==> src/rtl/dp3_sweep_ctrl_pkg.sv <==
// Shared types for the 3D alignment sweep sequencer.
// States, default widths, score floor and the lattice coordinate bundle.
package dp3_pkg;

  localparam int IDX_W   = 8;
  localparam int SCORE_W = 12;

  localparam logic signed [SCORE_W-1:0] SCORE_MIN =
    {1'b1, {(SCORE_W-1){1'b0}}};

  typedef enum logic [2:0] {
    IDLE,
    FETCH,
    CALC,
    WRITE,
    DONE
  } sweep_state_t;

  typedef struct packed {
    logic [IDX_W-1:0] i;
    logic [IDX_W-1:0] j;
    logic [IDX_W-1:0] k;
  } coord_t;

endpackage

==> src/rtl/dp3_sweep_ctrl_if.sv <==
// Host, score-store and datapath signals of the sweep sequencer.
// Optional abort/aborted pair exists only when ABORT_EN is defined.
interface dp3_sweep_ctrl_if #(
  parameter int IDX_W   = 8,
  parameter int SCORE_W = 12
);

  logic                      start;
  logic [IDX_W-1:0]          len_x;
  logic [IDX_W-1:0]          len_y;
  logic [IDX_W-1:0]          len_z;
  logic                      busy;
  logic                      done;
  logic [IDX_W-1:0]          cell_i;
  logic [IDX_W-1:0]          cell_j;
  logic [IDX_W-1:0]          cell_k;
  logic                      rd_req;
  logic                      rd_ack;
  logic                      cap_en;
  logic                      wr_req;
  logic                      wr_ack;
  logic signed [SCORE_W-1:0] score_in;
  logic signed [SCORE_W-1:0] best_score;
  logic [IDX_W-1:0]          best_i;
  logic [IDX_W-1:0]          best_j;
  logic [IDX_W-1:0]          best_k;
`ifdef ABORT_EN
  logic                      abort;
  logic                      aborted;
`endif

  modport slave (
`ifdef ABORT_EN
    input  abort,
    output aborted,
`endif
    input  start, len_x, len_y, len_z,
    input  rd_ack, wr_ack, score_in,
    output busy, done,
    output cell_i, cell_j, cell_k,
    output rd_req, cap_en, wr_req,
    output best_score,
    output best_i, best_j, best_k
  );

  modport master (
`ifdef ABORT_EN
    output abort,
    input  aborted,
`endif
    output start, len_x, len_y, len_z,
    output rd_ack, wr_ack, score_in,
    input  busy, done,
    input  cell_i, cell_j, cell_k,
    input  rd_req, cap_en, wr_req,
    input  best_score,
    input  best_i, best_j, best_k
  );

endinterface

==> src/rtl/dp3_sweep_ctrl_idx_walk.sv <==
// Raster (i,j,k) lattice walker, k fastest; 1-based indices.
// Shared with the traceback sequencer.
module dp3_idx_walk
  import dp3_pkg::*;
(
  input  logic   clk,
  input  logic   rst,
  input  logic   load_i,
  input  logic   inc_i,
  input  coord_t len_i,
  output coord_t idx_o,
  output logic   last_o
);

  localparam logic [IDX_W-1:0] ONE = IDX_W'(1);

  coord_t idx_q, idx_d;

  always_ff @(posedge clk or posedge rst) begin
    if (rst) idx_q <= '0;
    else     idx_q <= idx_d;
  end

  always_comb begin
    idx_d = idx_q;
    unique case (1'b1)
      load_i: idx_d = '{i: ONE, j: ONE, k: ONE};
      inc_i: begin
        if (idx_q.k == len_i.k) begin
          idx_d.k = ONE;
          if (idx_q.j == len_i.j) begin
            idx_d.j = ONE;
            idx_d.i = idx_q.i + ONE;
          end else begin
            idx_d.j = idx_q.j + ONE;
          end
        end else begin
          idx_d.k = idx_q.k + ONE;
        end
      end
      default: ;
    endcase
  end

  assign idx_o  = idx_q;
  assign last_o = (idx_q == len_i);

endmodule

==> src/rtl/dp3_sweep_ctrl.sv <==
// Fetch/compute/write sequencer for the 3D affine-gap cell datapath.
// Define ABORT_EN to add the abort input and aborted pulse.
module dp3_sweep_ctrl
  import dp3_pkg::*;
#(
  parameter int IDX_W    = dp3_pkg::IDX_W,
  parameter int SCORE_W  = dp3_pkg::SCORE_W,
  parameter int CELL_LAT = 2
) (
  input logic             clk,
  input logic             rst,
  dp3_sweep_ctrl_if.slave bus
);

  localparam int CNT_W = (CELL_LAT > 1) ? $clog2(CELL_LAT) : 1;
  localparam logic [IDX_W-1:0] ZERO = '0;
  localparam logic signed [SCORE_W-1:0] SMIN =
    {1'b1, {(SCORE_W-1){1'b0}}};

  sweep_state_t              state_q, state_d;
  logic [CNT_W-1:0]          cnt_q, cnt_d;
  coord_t                    len_q, len_d;
  logic signed [SCORE_W-1:0] best_q, best_d;
  coord_t                    bpos_q, bpos_d;
  coord_t                    idx;
  logic                      last;
  logic                      load, zero_len;
  logic                      abort_hit, rd_fire, wr_fire;

`ifdef ABORT_EN
  logic aborted_q;
  assign abort_hit   = bus.abort & (state_q != IDLE);
  assign bus.aborted = aborted_q;
  always_ff @(posedge clk or posedge rst) begin
    if (rst) aborted_q <= 1'b0;
    else     aborted_q <= abort_hit;
  end
`else
  assign abort_hit = 1'b0;
`endif

  assign load     = (state_q == IDLE) & bus.start;
  assign zero_len = (bus.len_x == ZERO) | (bus.len_y == ZERO)
                  | (bus.len_z == ZERO);
  // Abort wins over an ack landing in the same cycle.
  assign rd_fire  = bus.rd_req & bus.rd_ack & ~abort_hit;
  assign wr_fire  = bus.wr_req & bus.wr_ack & ~abort_hit;

  dp3_idx_walk u_walk (
    .clk    (clk),
    .rst    (rst),
    .load_i (load),
    .inc_i  (wr_fire),
    .len_i  (len_q),
    .idx_o  (idx),
    .last_o (last)
  );

  always_ff @(posedge clk or posedge rst) begin
    if (rst) begin
      state_q <= IDLE;
      cnt_q   <= '0;
      len_q   <= '0;
      best_q  <= '0;
      bpos_q  <= '0;
    end else begin
      state_q <= state_d;
      cnt_q   <= cnt_d;
      len_q   <= len_d;
      best_q  <= best_d;
      bpos_q  <= bpos_d;
    end
  end

  always_comb begin
    state_d = state_q;
    cnt_d   = cnt_q;
    case (state_q)
      IDLE:  if (bus.start) state_d = zero_len ? DONE : FETCH;
      FETCH: if (rd_fire) begin
        cnt_d   = CNT_W'(CELL_LAT - 1);
        state_d = CALC;
      end
      CALC:  if (cnt_q == '0) state_d = WRITE;
             else             cnt_d   = cnt_q - 1'b1;
      WRITE: if (wr_fire) state_d = last ? DONE : FETCH;
      DONE:  state_d = IDLE;
      default: state_d = IDLE;
    endcase
    if (abort_hit) state_d = IDLE;
  end

  always_comb begin
    len_d  = len_q;
    best_d = best_q;
    bpos_d = bpos_q;
    if (load) begin
      len_d  = '{i: bus.len_x, j: bus.len_y, k: bus.len_z};
      best_d = SMIN;
      bpos_d = '0;
    end else if (wr_fire && (bus.score_in > best_q)) begin
      best_d = bus.score_in;
      bpos_d = idx;
    end
  end

  assign bus.busy       = (state_q != IDLE);
  assign bus.done       = (state_q == DONE);
  assign bus.rd_req     = (state_q == FETCH);
  assign bus.wr_req     = (state_q == WRITE);
  assign bus.cap_en     = rd_fire;
  assign bus.cell_i     = idx.i;
  assign bus.cell_j     = idx.j;
  assign bus.cell_k     = idx.k;
  assign bus.best_score = best_q;
  assign bus.best_i     = bpos_q.i;
  assign bus.best_j     = bpos_q.j;
  assign bus.best_k     = bpos_q.k;

endmodule

==> src/flat_wrapper.sv <==
// flat-port wrapper written by rule: the top's interface ports become plain ports
module dp3_sweep_ctrl_flat import dp3_pkg::*;
#(
  parameter int IDX_W    = dp3_pkg::IDX_W,
  parameter int SCORE_W  = dp3_pkg::SCORE_W,
  parameter int CELL_LAT = 2
)
  (clk, rst, bus_start, bus_len_x, bus_len_y, bus_len_z, bus_rd_ack, bus_wr_ack, bus_score_in, bus_busy, bus_done, bus_cell_i, bus_cell_j, bus_cell_k, bus_rd_req, bus_cap_en, bus_wr_req, bus_best_score, bus_best_i, bus_best_j, bus_best_k);
  dp3_sweep_ctrl_if #(.IDX_W(IDX_W), .SCORE_W(SCORE_W)) bus_i ();
  input logic clk;
  input logic rst;
  input wire logic [$bits(bus_i.start)-1:0] bus_start;
  input wire logic [$bits(bus_i.len_x)-1:0] bus_len_x;
  input wire logic [$bits(bus_i.len_y)-1:0] bus_len_y;
  input wire logic [$bits(bus_i.len_z)-1:0] bus_len_z;
  input wire logic [$bits(bus_i.rd_ack)-1:0] bus_rd_ack;
  input wire logic [$bits(bus_i.wr_ack)-1:0] bus_wr_ack;
  input wire logic [$bits(bus_i.score_in)-1:0] bus_score_in;
  output wire logic [$bits(bus_i.busy)-1:0] bus_busy;
  output wire logic [$bits(bus_i.done)-1:0] bus_done;
  output wire logic [$bits(bus_i.cell_i)-1:0] bus_cell_i;
  output wire logic [$bits(bus_i.cell_j)-1:0] bus_cell_j;
  output wire logic [$bits(bus_i.cell_k)-1:0] bus_cell_k;
  output wire logic [$bits(bus_i.rd_req)-1:0] bus_rd_req;
  output wire logic [$bits(bus_i.cap_en)-1:0] bus_cap_en;
  output wire logic [$bits(bus_i.wr_req)-1:0] bus_wr_req;
  output wire logic [$bits(bus_i.best_score)-1:0] bus_best_score;
  output wire logic [$bits(bus_i.best_i)-1:0] bus_best_i;
  output wire logic [$bits(bus_i.best_j)-1:0] bus_best_j;
  output wire logic [$bits(bus_i.best_k)-1:0] bus_best_k;
  assign bus_i.start = bus_start;
  assign bus_i.len_x = bus_len_x;
  assign bus_i.len_y = bus_len_y;
  assign bus_i.len_z = bus_len_z;
  assign bus_i.rd_ack = bus_rd_ack;
  assign bus_i.wr_ack = bus_wr_ack;
  assign bus_i.score_in = bus_score_in;
  assign bus_busy = bus_i.busy;
  assign bus_done = bus_i.done;
  assign bus_cell_i = bus_i.cell_i;
  assign bus_cell_j = bus_i.cell_j;
  assign bus_cell_k = bus_i.cell_k;
  assign bus_rd_req = bus_i.rd_req;
  assign bus_cap_en = bus_i.cap_en;
  assign bus_wr_req = bus_i.wr_req;
  assign bus_best_score = bus_i.best_score;
  assign bus_best_i = bus_i.best_i;
  assign bus_best_j = bus_i.best_j;
  assign bus_best_k = bus_i.best_k;
  dp3_sweep_ctrl #(.IDX_W(IDX_W), .SCORE_W(SCORE_W), .CELL_LAT(CELL_LAT)) u_core (.clk(clk), .rst(rst), .bus(bus_i));
endmodule
==> config.mk <==
export PLATFORM = ihp-sg13g2
export DESIGN_NAME = dp3_sweep_ctrl_flat
export DESIGN_NICKNAME = d
export VERILOG_FILES = /design/src/rtl/dp3_sweep_ctrl_pkg.sv /design/src/rtl/dp3_sweep_ctrl_if.sv /design/src/rtl/dp3_sweep_ctrl_idx_walk.sv /design/src/rtl/dp3_sweep_ctrl.sv /design/src/flat_wrapper.sv
export SDC_FILE = /design/constraint.sdc
export NUM_CORES = 1
export LEC_CHECK = 0
export BUFFER_PORTS_ARGS = -buffer_cell sg13g2_buf_4
export CAP_MARGIN = 25
export CORE_AREA = 20 20 166 169
export CTS_BUF_LIST = sg13g2_buf_2
export DETAILED_ROUTE_END_ITERATION = 8
export DIE_AREA = 0 0 186 189
export GPL_TIMING_DRIVEN = 0
export SLEW_MARGIN = 0
export SYNTH_ARGS = -nofsm -noshare
export SYNTH_HDL_FRONTEND = slang
export SYNTH_SLANG_ARGS = --single-unit
==> constraint.sdc <==
create_clock -name clk -period 4 [get_ports clk]
set_input_delay 0.8 -clock clk [delete_from_list [all_inputs] [get_ports clk]]
set_output_delay 0.8 -clock clk [all_outputs]
set_load 0.03 [all_outputs]
# Word-level counts from Yosys, hierarchy flattened
# Index checks and enable logic that the tools add are counted.
[word_totals]
out_inout_bits = 65
register_bits = 88
memories = 0
mem_bits_rw = 0
latch_bits = 0
input_bits = 41
elab_cells = 67
romBits = 0
[classes]
muxes = 19
n_eq_ne = 13
reduce_logical = 13
n_bitwise = 5
n_mul = 0
n_addsub = 4
shifts = 0
magnitude_cmp = 1
div = 0
[op_table]
columns = ["cell", "n"]
rows = [
  ["24-bit 2-to-1 mux", 2],
  ["24-bit case mux with 2 select lines", 1],
  ["8-bit by 1-bit adder with 8-bit output, second input constant", 3],
  ["24-bit == test", 1],
  ["8-bit zero test", 3],
  ["12-bit 2-to-1 mux", 2],
  ["8-bit 2-to-1 mux", 3],
  ["3-bit 2-to-1 mux", 6],
  ["8-bit == test", 2],
  ["16-bit 2-to-1 mux", 1],
  ["12-bit greater-than comparator", 1],
  ["2-bit != test, second input constant", 6],
  ["3-bit case mux with 4 select lines", 1],
  ["3-bit by 2-bit == test with 1-bit output, second input constant", 2],
  ["2-bit nonzero test", 3],
  ["2-bit AND reduction", 2],
  ["4-bit AND reduction", 1],
  ["1-bit AND", 3],
  ["3-bit by 1-bit == test with 1-bit output, second input constant", 1],
  ["3-bit == test, second input constant", 1],
  ["3-bit zero test", 1],
  ["3-bit AND reduction", 1],
  ["3-bit nonzero test", 1],
  ["1-bit 2-to-1 mux", 2],
  ["4 further kinds", 5],
]

# Depth between registers and ports, before layout
# Gate-level depths: netlist of run 1.
[depth]
ltp_word = 6
depth_mapped = 9
ltp_nobuf = 6

# By module
# Synthesis of run 1 repeated with hierarchy kept, for this count alone.
[unflattened]
hier_cells = 510
hier_area_um2 = 8543.9
[by_module_without_submodules]
columns = ["module", "n_inst", "area_each_um2", "seq_area_each_um2", "cells_per_inst"]
rows = [
  ["dp3_sweep_ctrl", 1, 5597.3, 3135.3, 315],
  ["dp3_idx_walk", 1, 2946.6, 1175.7, 195],
]

# Worst setup path before layout of run 1
# No wires, ideal clock.
[synth_timing]
path_kind = "input port to output port"
startpoint = "input bus_rd_ack"
endpoint = "output bus_cap_en"
arrival_ps = 1105
stages = 2
n_path_buf = 0
slack_ps = 2095
required_time_ps = 3200
path_cell_list = "nand2_1 -> nor2_1"
[synth_between]
elab_chain_len = 1
[synth_lines]
columns = ["element", "line_no", "source"]
rows = [
  ["start, declared", "flat_wrapper.sv:16", "input wire logic [$bits(bus_i.rd_ack)-1:0] bus_rd_ack;"],
  ["1-bit AND", "dp3_sweep_ctrl.sv:46", "assign rd_fire = bus.rd_req & bus.rd_ack & ~abort_hit;"],
  ["end, declared", "flat_wrapper.sv:25", "output wire logic [$bits(bus_i.cap_en)-1:0] bus_cap_en;"],
]
# No other way between the ends.

# Worst setup path in the final report of run 1
[layout_timing]
startpoint = "input bus_score_in[11]"
endpoint = "register u_core.best_q[11] (netlist: u_core.bus.best_score[11])"
[layout_between]
elab_chain_len = 3
word_cells_on_any_way = 5
cone_classes = "1 x order compare; 2 x mux; 2 x reduce/logical"
[layout_lines]
columns = ["element", "line_no", "source"]
rows = [
  ["start, declared", "flat_wrapper.sv:18", "input wire logic [$bits(bus_i.score_in)-1:0] bus_score_in;"],
  ["12-bit greater-than comparator", "dp3_sweep_ctrl.sv:101", "end else if (wr_fire && (bus.score_in > best_q)) begin"],
  ["1-bit logical AND", "dp3_sweep_ctrl.sv:101", ""],
  ["2-bit nonzero test (no source line)", "n/a", ""],
  ["end signal, assigned", "dp3_sweep_ctrl.sv:70", "best_q <= best_d;"],
  ["end, declared", "dp3_sweep_ctrl.sv:23", "logic signed [SCORE_W-1:0] best_q, best_d;"],
]
# Several ways; a longest one is shown, not always the timed one. The select of a mux whose other input is x is not followed.
# A chain may end at the register's enable or synchronous reset.

==> results of run 1 <==
==> cell type report <==
| type | count | share of cell area |
|---|---|---|
| Sequential cell | 88 | 0.4171 |
| Multi-Input combinational cell | 319 | 0.3606 |
| Timing Repair Buffer | 138 | 0.1706 |
| Buffer | 26 | 0.02669 |
| Clock inverter | 8 | 0.004213 |
| Inverter | 11 | 0.005794 |
| Clock buffer | 17 | 0.01492 |
==> metrics by stage <==
step / hold WS (ns) / std cells / util / setup WS (ns) / area [sq um]
2_1_floorplan: 0.2830 / 444 / - / 1.471 / 8373
3_3_place_gp: 0.2997 / 549 / 0.4738 / 0.8250 / 9898
3_5_place_dp: 0.3018 / 582 / 0.4852 / 1.388 / 10140
4_1_cts: 0.3261 / 607 / 0.4947 / 1.764 / 10330
5_1_grt: 0.3457 / 607 / 0.4947 / 1.650 / 10330
6_report: 0.3223 / 607 / 0.4947 / 1.781 / 10330
==> metal layers <==
| metal | share of wire | track usage |
|---|---|---|
| Metal2 | 0.50 | 0.1637 |
| Metal3 | 0.47 | 0.1183 |
| Metal4 | 0.028 | 0.0001255 |
| Metal5 | 0 | 0 |
==> cell usage after synthesis (8+ instances only) <==
cell	instances	area share
dfrbpq_1	88	0.51
a221oi_1	9	0.016
and2_1	45	0.049
inv_1	11	0.0072
nand2_1	24	0.021
xor2_1	15	0.026
mux2_1	63	0.14
nand2b_1	23	0.025
buf_2	11	0.012
nor4_1	9	0.012
xnor2_1	27	0.047
o21ai_1	23	0.025
a21oi_1	8	0.0087
nor2_1	30	0.026
nand3_1	11	0.012
==> kinds of logic (layout without fill, tap and decap cells) <==
logic type	after synthesis	after routing	share of synthesized area
AND/OR/NAND/NOR	169	169	0.1799
buffers and inverters	37	200	0.04009
multiplexers	63	63	0.1365
flip-flops	88	88	0.5149
XOR/XNOR	42	42	0.07281
AO/OA/AOI/OAI	45	45	0.05589
==> power by group <==
part           total, W  internal, W  switching, W
logic           0.00106     0.000551      0.000512
registers       0.00169      0.00155      0.000140
clock network  0.000286    0.0000892      0.000196
total           0.00303      0.00219      0.000849
==> worst max-delay path: cells and delay by family <==
family / cells / cell delay (ns)
AO/OA/AOI/OAI: 2 / 0.13
multiplexers: 1 / 0.22
XOR/XNOR: 1 / 0.11
buffers and inverters: 5 / 0.84
AND/OR/NAND/NOR: 2 / 0.31
==> registers in the layout, indices dropped and copies added (netlist names) <==
signal / flops
u_core.len_q: 24
u_core.u_walk.idx_o: 24
u_core.bus.best_score: 12
u_core.bus.best_i: 8
u_core.bus.best_j: 8
u_core.bus.best_k: 8
u_core.state_q: 3
u_core.cnt_q: 1
==> worst min path at each step <==
stage	cells past startpoint	slack, ns	to	from
2_1_floorplan	2	0.28	u_core.cnt_q$_DFFE_PP0P_	u_core.cnt_q$_DFFE_PP0P_
3_3_place_gp	2	0.30	u_core.cnt_q$_DFFE_PP0P_	u_core.cnt_q$_DFFE_PP0P_
3_5_place_dp	2	0.30	u_core.cnt_q$_DFFE_PP0P_	u_core.cnt_q$_DFFE_PP0P_
4_1_cts	2	0.33	u_core.cnt_q$_DFFE_PP0P_	u_core.cnt_q$_DFFE_PP0P_
5_1_grt	1	0.35	u_core.len_q[11]$_DFFE_PP0P_	u_core.len_q[11]$_DFFE_PP0P_
6_report	2	0.32	u_core.cnt_q$_DFFE_PP0P_	u_core.cnt_q$_DFFE_PP0P_
==> qor.yml, run 1 <==
status: "finished with violations"
violations: "max-fanout violations"
diodes: 0
rr_worst_depth: 13
end_kind: "register"
cp-endpoint: "u_core.bus.best_score[11]$_DFFE_PP0P_"
ios: 106
drc: 0
hold_viol: 0
cts_made_buffers: 17
grt_start_max_net_pins: 17
die-width_um: 186
hp-class: "reg2reg"
synth_area_per_cell_sq_um: 18.86
via_per_inst: 5.965
cts.clk_slew.worst_paths_ns: 0.08
syn-num-nets: 485
ys.flop_type: "dfrbpq_1"
n_fill_cell: 1179
hold_buffers: 0
p_leak_nw: 732.0
drive_above_1_share: 0.2372
rows: 38
power_w: 0.003035
most-common-layout-cells: "buf_4, dfrbpq_1, mux2_1, and2_1, buf_1"
multi_input_area_sq_um: 3727
dr_wl_metal3_um: 8496
wl_metal2_um: 9047
slew_headroom: 0.8627
worstPathRequired_ns: 4.22
powerDensity_nw_per_um2: 293.6
cts.repair.resized: 0
antenna_found_initial: 0
ir_worst_vdd_mv: 4.873
synthesis.area_sq_um: 8373
ys_types: 31
setup_violations: 0
worstPathArrival_ns: 2.44
timing.rr.end: "u_core.bus.best_score[11]$_DFFE_PP0P_"
io_buffer_count: 105
firstDrtPassIters: 4
synth-seq-area-share: 0.5149
post-cts-setup-buffer-count: 0
drtAntennaViolNets: 0
drv_slew: 0
num_vias: 3621
cpPeakStageDelay_ns: 0.25
gp_congestion: 0.5479
h-tree-depth: 4
clk_path_buf_depth: 2
routedWlPerCell_um: 29.74
wl_metal4_um: 506
core_sq_um: 20890
wirelength_um: 18050
nWellTaps: 0
finalSetupTns_ns: 0
die_area_sq_um: 35150
grt_pass1_wl_um: 27100
rsz0062_at_grt: "false"
cts_tree: "done"
rrSetupSlack_ns: 1.89
hpwlAfterDp_um: 14660
layout.nets: 642
layout_commonest_cell: "buf_4"
path_class: "in2reg"
drtIter0Drc: 97
start_util: 0.4008
synth_seq_cells: 88
crit_slowest_cell: "buf_1"
critPathLaunch: "bus_score_in[11]"
synthToLayoutAreaGrowth_pct: 23.42
finalClockSkew_ns: 0.01287
grt_remaining_overflow: 0
worstSetupStartpointType: "input pin"
timing_worst_slew_pin_value_ns: 0.3443
max_clock_freq_mhz: 450.6
grt_usage: 0.06949
drv_cap: 0
ys_warn_count: 1
clkLatencyLatePin_ns: 0.33
drv_fanout: 1
min_period_ns: 2.219
syn_inst: 444
r2r-start: "u_core.state_q[0]$_DFFE_PP0P_"
grt_pass1_vias: 3768
crit_chain: "buf_4 > xor2_1 > nor3_1 > and4_1 > a221oi_1 > o21ai_1 > buf_4 > buf_1 > buf_4 > buf_1 > mux2_1"
fin_crit_sh: 0.5549
path_common_cell: "buf_4"
worstPathMaxFanout: 8
cts_sinks: 88
register_area_sq_um: 4311
die_y_um: 189
clockRootBuffer: "buf_2"
Power figures use the tool's default switching activity.
==> run 2, diff against run 1 <==
clock period = 1.78 ns   (was 4 ns; I/O delays follow)
==> qor.yml, run 2 (synthesis gave the netlist of run 1 again) <==
nWellTaps: 0  # unchanged
die_area_sq_um: 35150  # unchanged
p_switching_w: 0.001912  # +130%
layout_commonest_cell: "buf_4"
drive_above_1_share: 0.2578  # +0.02057
p_seq_frac: 0.552  # -0.003
drtAntennaViolNets: 0  # unchanged
wl_metal4_um: 205  # -59%
rsz0062_at_grt: "false"
fin_crit_sh: 0.9326
setup_slack_ns: 0.1200  # -1.661 ns
crit_slowest_cell: "dfrbpq_1"
h-tree-depth: 4  # unchanged
worstPathRequired_ns: 2.00  # -2.22 ns
synthToLayoutAreaGrowth_pct: 24.25
end_kind: "register"
hold_buffers: 0  # unchanged
n_fill_cell: 1181  # +0.17%
start_util: 0.4008  # unchanged
ir_worst_vdd_mv: 6.932  # +42%
dr_wl_metal3_um: 8401  # -1.1%
dpl_worst_slack_ns: -0.3703  # -1.758 ns
grt_start_max_net_pins: 17  # unchanged
violations: "max-fanout violations"
path_common_cell: "buf_2"
drtIter0Drc: 135  # +39%
cpPeakStageDelay_ns: 0.19  # -0.06 ns
timing_worst_slew_pin_value_ns: 0.3414  # -0.002904 ns
hp-class: "in2reg"
status: "finished with violations"
layout.nets: 644  # +0.31%
cts_sinks: 88  # unchanged
cts_tree: "done"
placed_area_sq_um: 10140  # about the same
worstPathArrival_ns: 1.88  # -0.56 ns
crit_chain: "buf_2 > nand2b_2 > nand2b_1 > nand2b_1 > buf_2 > buf_2 > buf_2 > buf_2 > buf_2 > buf_2 > mux2_1"
setup_violations: 0  # unchanged
cts_made_buffers: 17  # unchanged
clockRootBuffer: "buf_2"
combPwrFrac: 0.356  # +0.006
clkPwrFrac: 0.092  # -0.002
antenna_found_initial: 0  # unchanged
core_sq_um: 20890  # unchanged
routed.top_layer: "Metal4"
die-width_um: 186  # unchanged
p_leak_nw: 727.1  # -0.67%
gp_congestion: 0.5418  # -1.1%
cts.clk_slew.worst_paths_ns: 0.08  # about the same
grt_remaining_overflow: 0  # unchanged
drv_fanout: 1  # unchanged
firstDrtPassIters: 4  # unchanged
drv_slew: 0  # unchanged
ios: 106  # unchanged
rows: 38  # unchanged
grt_pass1_wl_um: 27850  # +2.8%
via_per_inst: 5.939  # -0.44%
wirelength_um: 18320  # +1.5%
hpwlAfterDp_um: 14770  # +0.73%
multi_input_area_sq_um: 3732  # +0.15%
most-common-layout-cells: "buf_4, dfrbpq_1, mux2_1, and2_1, buf_2"
swShare: 0.2786  # -0.001049
clk_path_buf_depth: 2  # unchanged
die_y_um: 189  # unchanged
num_vias: 3617  # -0.11%
grt_pass1_vias: 3891  # +3.3%
powerDensity_nw_per_um2: 659.4  # +120%
worstPathMaxFanout: 8  # unchanged
whs_ns: 0.1929  # -0.1294 ns
wl_metal2_um: 9710  # +7.3%
hold_viol: 0  # unchanged
drc: 0  # unchanged
path_class: "reg2reg"
slew_headroom: 0.8639  # +0.001158
diodes: 0  # unchanged
stdcell_area_sq_um: 10400  # +0.67%
p_int_w: 0.004948  # +130%
finalClockSkew_ns: 0.009647  # -0.003221 ns
max_clock_freq_mhz: 602.4
register_area_sq_um: 4311  # unchanged
grt_usage: 0.07131  # +0.001817
worstSetupStartpointType: "register"
io_buffer_count: 105  # unchanged
clkLatencyLatePin_ns: 0.35  # +0.02 ns
routedWlPerCell_um: 30.08  # +1.2%
drv_cap: 0  # unchanged
min_period_ns: 1.660
==> run 2: changes by cell type in the layout (fill, tap and decap cells not counted), sizes merged <==
cell | before | now
buf | 181 | 183
==> run 2: power by group through the flow <==
stage	clock network [W]	registers [W]	logic, W
floorplan	0	0.00401	0.00137
global placement	0	0.00385	0.00230
detailed placement	0	0.00386	0.00241
CTS	0.000652	0.00380	0.00245
global route	0.000719	0.00385	0.00266
finish	0.000631	0.00379	0.00244
==> run 2: path summary, 6_finish.rpt <==
path                                          startpoint                                   end  slack (ns)  cells after the start
max in group asynchronous                            rst  u_core.bus.best_score[4]$_DFFE_PP0P_        0.86                      5
min reg2reg                     u_core.cnt_q$_DFFE_PP0P_              u_core.cnt_q$_DFFE_PP0P_        0.32                      2
min in group asynchronous                            rst   u_core.u_walk.idx_o[18]$_DFFE_PP0P_        0.48                      4
max reg2reg                u_core.state_q[1]$_DFFE_PP0P_           u_core.len_q[9]$_DFFE_PP0P_        0.12                     11
min                                         bus_len_z[4]           u_core.len_q[4]$_DFFE_PP0P_        0.19                      2
max                        u_core.state_q[1]$_DFFE_PP0P_           u_core.len_q[9]$_DFFE_PP0P_        0.12                     11
==> run 2: worst max-delay path: cells and delay by family (launching register included) <==
kind	cells	cell delay, ns
multiplexers	1	0.16
buffers and inverters	7	0.80
AND/OR/NAND/NOR	3	0.40
flip-flops	1	0.19
==> run 2: repair_timing <==
action	in CTS	in global routing
setup endpoints to repair	50	35
resized for setup	11	5
setup buffers	1	1
pin swaps	0	1
==> run 2: layout make-up <==
| type | count | share of cell area |
|---|---|---|
| Buffer | 26 | 0.02651 |
| Sequential cell | 88 | 0.4144 |
| Multi-Input combinational cell | 319 | 0.3587 |
| Timing Repair Buffer | 140 | 0.1754 |
| Clock inverter | 8 | 0.004186 |
| Clock buffer | 17 | 0.01482 |
| Inverter | 11 | 0.005930 |
==> run 2: per-stage QoR <==
step                      utilization  instances  power (W)  TNS [ns]
after floorplan                     -        444   0.005380         0
after global placement         0.4739        549   0.006151         0
after detailed placement       0.4853        582   0.006272    -9.321
after CTS                      0.4966        608   0.006904         0
after global routing           0.4980        609   0.007224         0
final                          0.4980        609   0.006861         0
==> run 2: layer usage <==
layer / global-route usage / vias up
Metal5: 0 / -
Metal1: - / 1908
Metal3: 0.1170 / 49
Metal2: 0.1736 / 1660
Metal4: 0 / 0
==> run 3, diff against run 2 <==
ABC_AREA = 1   (was not set)
CORE_AREA = 20 20 163 166   (was 20 20 166 169)
DIE_AREA = 0 0 183 186   (was 0 0 186 189)
SKIP_CTS_REPAIR_TIMING = 1   (was not set)
clock period = 1.4 ns   (was 1.78 ns; I/O delays follow)
==> qor.yml, run 3 <==
hold_path_depth: 3  # +1
power_w: 0.009365  # +36%
ys.flop_type: "dfrbpq_1"
max_clock_freq_mhz: 643.3  # +6.8%
synth_seq_cells: 88  # unchanged
firstDrtPassIters: 4  # unchanged
syn_inst: 492  # +11%
ys_warn_count: 1  # unchanged
synth-seq-area-share: 0.5361  # +0.02125
timing_worst_slew_pin_value_ns: 0.2505  # -0.09085 ns
end_kind: "register"
start_util: 0.4033  # +0.002496
placed_cells: 629  # +8.1%
r2r-start: "u_core.u_walk.idx_o[7]$_DFFE_PP0P_"
core_sq_um: 19940  # -4.6%
clk_path_buf_depth: 2  # unchanged
fin_crit_sh: 1.110  # +0.1777
die-width_um: 183  # -1.6%
gp_congestion: 0.5399  # -0.35%
p_leak_nw: 639.3  # -12%
setup_slack_ns: -0.1544  # -0.2744 ns
hpwlAfterDp_um: 14120  # -4.4%
ir_worst_vdd_mv: 12.62  # +82%
yosys.area.top_type: "dfrbpq_1"
layout_commonest_cell: "buf_4"
status: "finished with violations"
die_y_um: 186  # -1.6%
drive_above_1_share: 0.3076  # +0.04978
grt_remaining_overflow: 0  # unchanged
hold_viol: 0  # unchanged
multi_input_area_sq_um: 3368  # -9.8%
h-tree-depth: 4  # unchanged
finalClockSkew_ns: 0.01386  # +0.004215 ns
cts_tree: "done"
wirelength_um: 18180  # -0.76%
nWellTaps: 0  # unchanged
num_vias: 3876  # +7.2%
rows: 37  # -2.6%
worstSetupStartpointType: "register"
via_per_inst: 5.545  # -6.6%
cts_made_buffers: 17  # unchanged
clkLatencyLatePin_ns: 0.35  # about the same
antenna_found_initial: 0  # unchanged
layout.nets: 734  # +14%
setup_violations: 30  # +30
rsz0062_at_grt: "true"
synthesis.area_sq_um: 8041  # -4.0%
diodes: 0  # unchanged
synth_area_per_cell_sq_um: 16.34  # -13%
slew_headroom: 0.9001  # +0.03624
violations: "max-fanout violations, negative setup slack"
grt_pass1_wl_um: 26270  # -5.7%
fin_cells: 699  # +15%
worstPathArrival_ns: 1.80  # -0.08 ns
stdcell_area_sq_um: 11020  # +5.9%
cts.clk_slew.worst_paths_ns: 0.08  # about the same
whs_ns: 0.09190  # -0.1010 ns
synth_area_leaders: "dfrbpq_1, nand2_1, nand3_1"
path_class: "reg2reg"
drv_cap: 0  # unchanged
drc: 0  # unchanged
io_buffer_count: 105  # unchanged
rrSetupSlack_ns: -0.15  # -0.27 ns
placed_area_sq_um: 9800  # -3.3%
worstPathMaxFanout: 4  # -4
ys_types: 31  # unchanged
routedWlPerCell_um: 26.01  # -14%
synthToLayoutAreaGrowth_pct: 36.98
ios: 106  # unchanged
n_fill_cell: 1090  # -7.7%
worstPathRequired_ns: 1.64  # -0.36 ns
register_area_sq_um: 4338  # +0.63%
whs_endpoint: "u_core.bus.best_score[9]$_DFFE_PP0P_"
die_area_sq_um: 34040  # -3.2%
hp-class: "in2reg"
powerDensity_nw_per_um2: 850.2  # +29%
clockRootBuffer: "buf_2"
synth_top_area_share: 0.5361  # +0.02125
drv_slew: 0  # unchanged
grt_start_max_net_pins: 17  # unchanged
rr_worst_depth: 13  # +2
syn-num-nets: 533  # +9.9%
hold_start: "bus_score_in[9]"
netlist_top_cells_count: "nand2_1, dfrbpq_1, nand3_1"
timing.rr.end: "u_core.u_walk.idx_o[22]$_DFFE_PP0P_"
drtAntennaViolNets: 0  # unchanged
synth_most_common_cell: "nand2_1"
most-common-layout-cells: "buf_4, nand2_1, dfrbpq_1, buf_1, nand3_1"
cts_sinks: 88  # unchanged
min_period_ns: 1.554  # -0.1056 ns
grt_pass1_vias: 3903  # +0.31%
drtIter0Drc: 168  # +24%
drv_fanout: 1  # unchanged
grt_usage: 0.06929  # -0.002021
==> run 3: cell count changes after synthesis, sizes merged, moves of 9 or more <==
cell / delta
and2: -43
nand2: +87
a21oi: +10
inv: +42
buf: -9
xnor2: -15
a221oi: -9
mux2: -41
nand3: +38
nand2b: -14
o21ai: -11
nor3: +19
==> run 3: kinds of logic (layout without fill, tap and decap cells) <==
kind of cell / Yosys count / in the layout / share of synthesized area
buffers and inverters: 70 / 277 / 0.06182
and+or+nand+nor: 252 / 252 / 0.2656
xor gates and xnor gates: 27 / 27 / 0.04874
DFF: 88 / 88 / 0.5361
muxes: 22 / 22 / 0.04964
AOI/OAI and AO/OA: 33 / 33 / 0.03812
==> run 3: how the worst max path moves through the flow <==
stage / end / cells past startpoint / start / slack, ns
2_1_floorplan: u_core.u_walk.idx_o[22]$_DFFE_PP0P_ / 12 / u_core.u_walk.idx_o[4]$_DFFE_PP0P_ / 0.006
3_3_place_gp: u_core.len_q[5]$_DFFE_PP0P_ / 2 / rst / -0.24
3_5_place_dp: u_core.u_walk.idx_o[23]$_DFFE_PP0P_ / 15 / u_core.u_walk.idx_o[4]$_DFFE_PP0P_ / -0.56
4_1_cts: u_core.u_walk.idx_o[23]$_DFFE_PP0P_ / 15 / u_core.u_walk.idx_o[7]$_DFFE_PP0P_ / -0.61
5_1_grt: u_core.u_walk.idx_o[22]$_DFFE_PP0P_ / 13 / u_core.u_walk.idx_o[7]$_DFFE_PP0P_ / -0.25
6_report: u_core.u_walk.idx_o[22]$_DFFE_PP0P_ / 13 / u_core.u_walk.idx_o[7]$_DFFE_PP0P_ / -0.15
==> run 3: final cells by class <==
type | instances | share of cell area
Inverter | 53 | 0.02998
Clock inverter | 8 | 0.003953
Timing Repair Buffer | 184 | 0.2275
Clock buffer | 17 | 0.01400
Buffer | 15 | 0.02504
Multi-Input combinational cell | 334 | 0.3057
Sequential cell | 88 | 0.3938
==> run 3: per-layer routing <==
metal   track usage  vias to the layer above  wire [um]  share of wire
Metal2       0.1638                     1735       9676           0.53
Metal3       0.1184                       56       8252           0.45
Metal4    0.0002689                        0        249          0.014
Metal5            0                        -          0              0
Metal1            -                     2085          -              -
==> run 3: report_power, final <==
part | switching [W] | total [W] | internal, W
sequential | 0.000481 | 0.00501 | 0.00453
combinational | 0.00171 | 0.00356 | 0.00184
clock | 0.000539 | 0.000794 | 0.000254
==> run 3: metrics by stage <==
stage	setup slack [ns]	TNS (ns)	utilization
finish	-0.1544	-1.827	0.5525
global route	-0.2514	-7.765	0.5525
CTS	-0.6069	-14.31	0.5014
detailed placement	-0.5643	-15.37	0.4915
global placement	-0.2444	-23.77	0.4798
floorplan	0.006322	0	-
==> run 3: critical path, cell delays in order (launching register included) <==
cell and delay, ns:
dfrbpq_2 0.23, xnor2_1 0.11, nand2_1 0.10, nor3_2 0.12, nand2_2 0.07, nand2_2 0.04
inv_2 0.04, nor2_2 0.09, buf_8 0.10, nand2_2 0.10, buf_8 0.11, nor4_2 0.17
xnor2_1 0.12, nor2_1 0.05
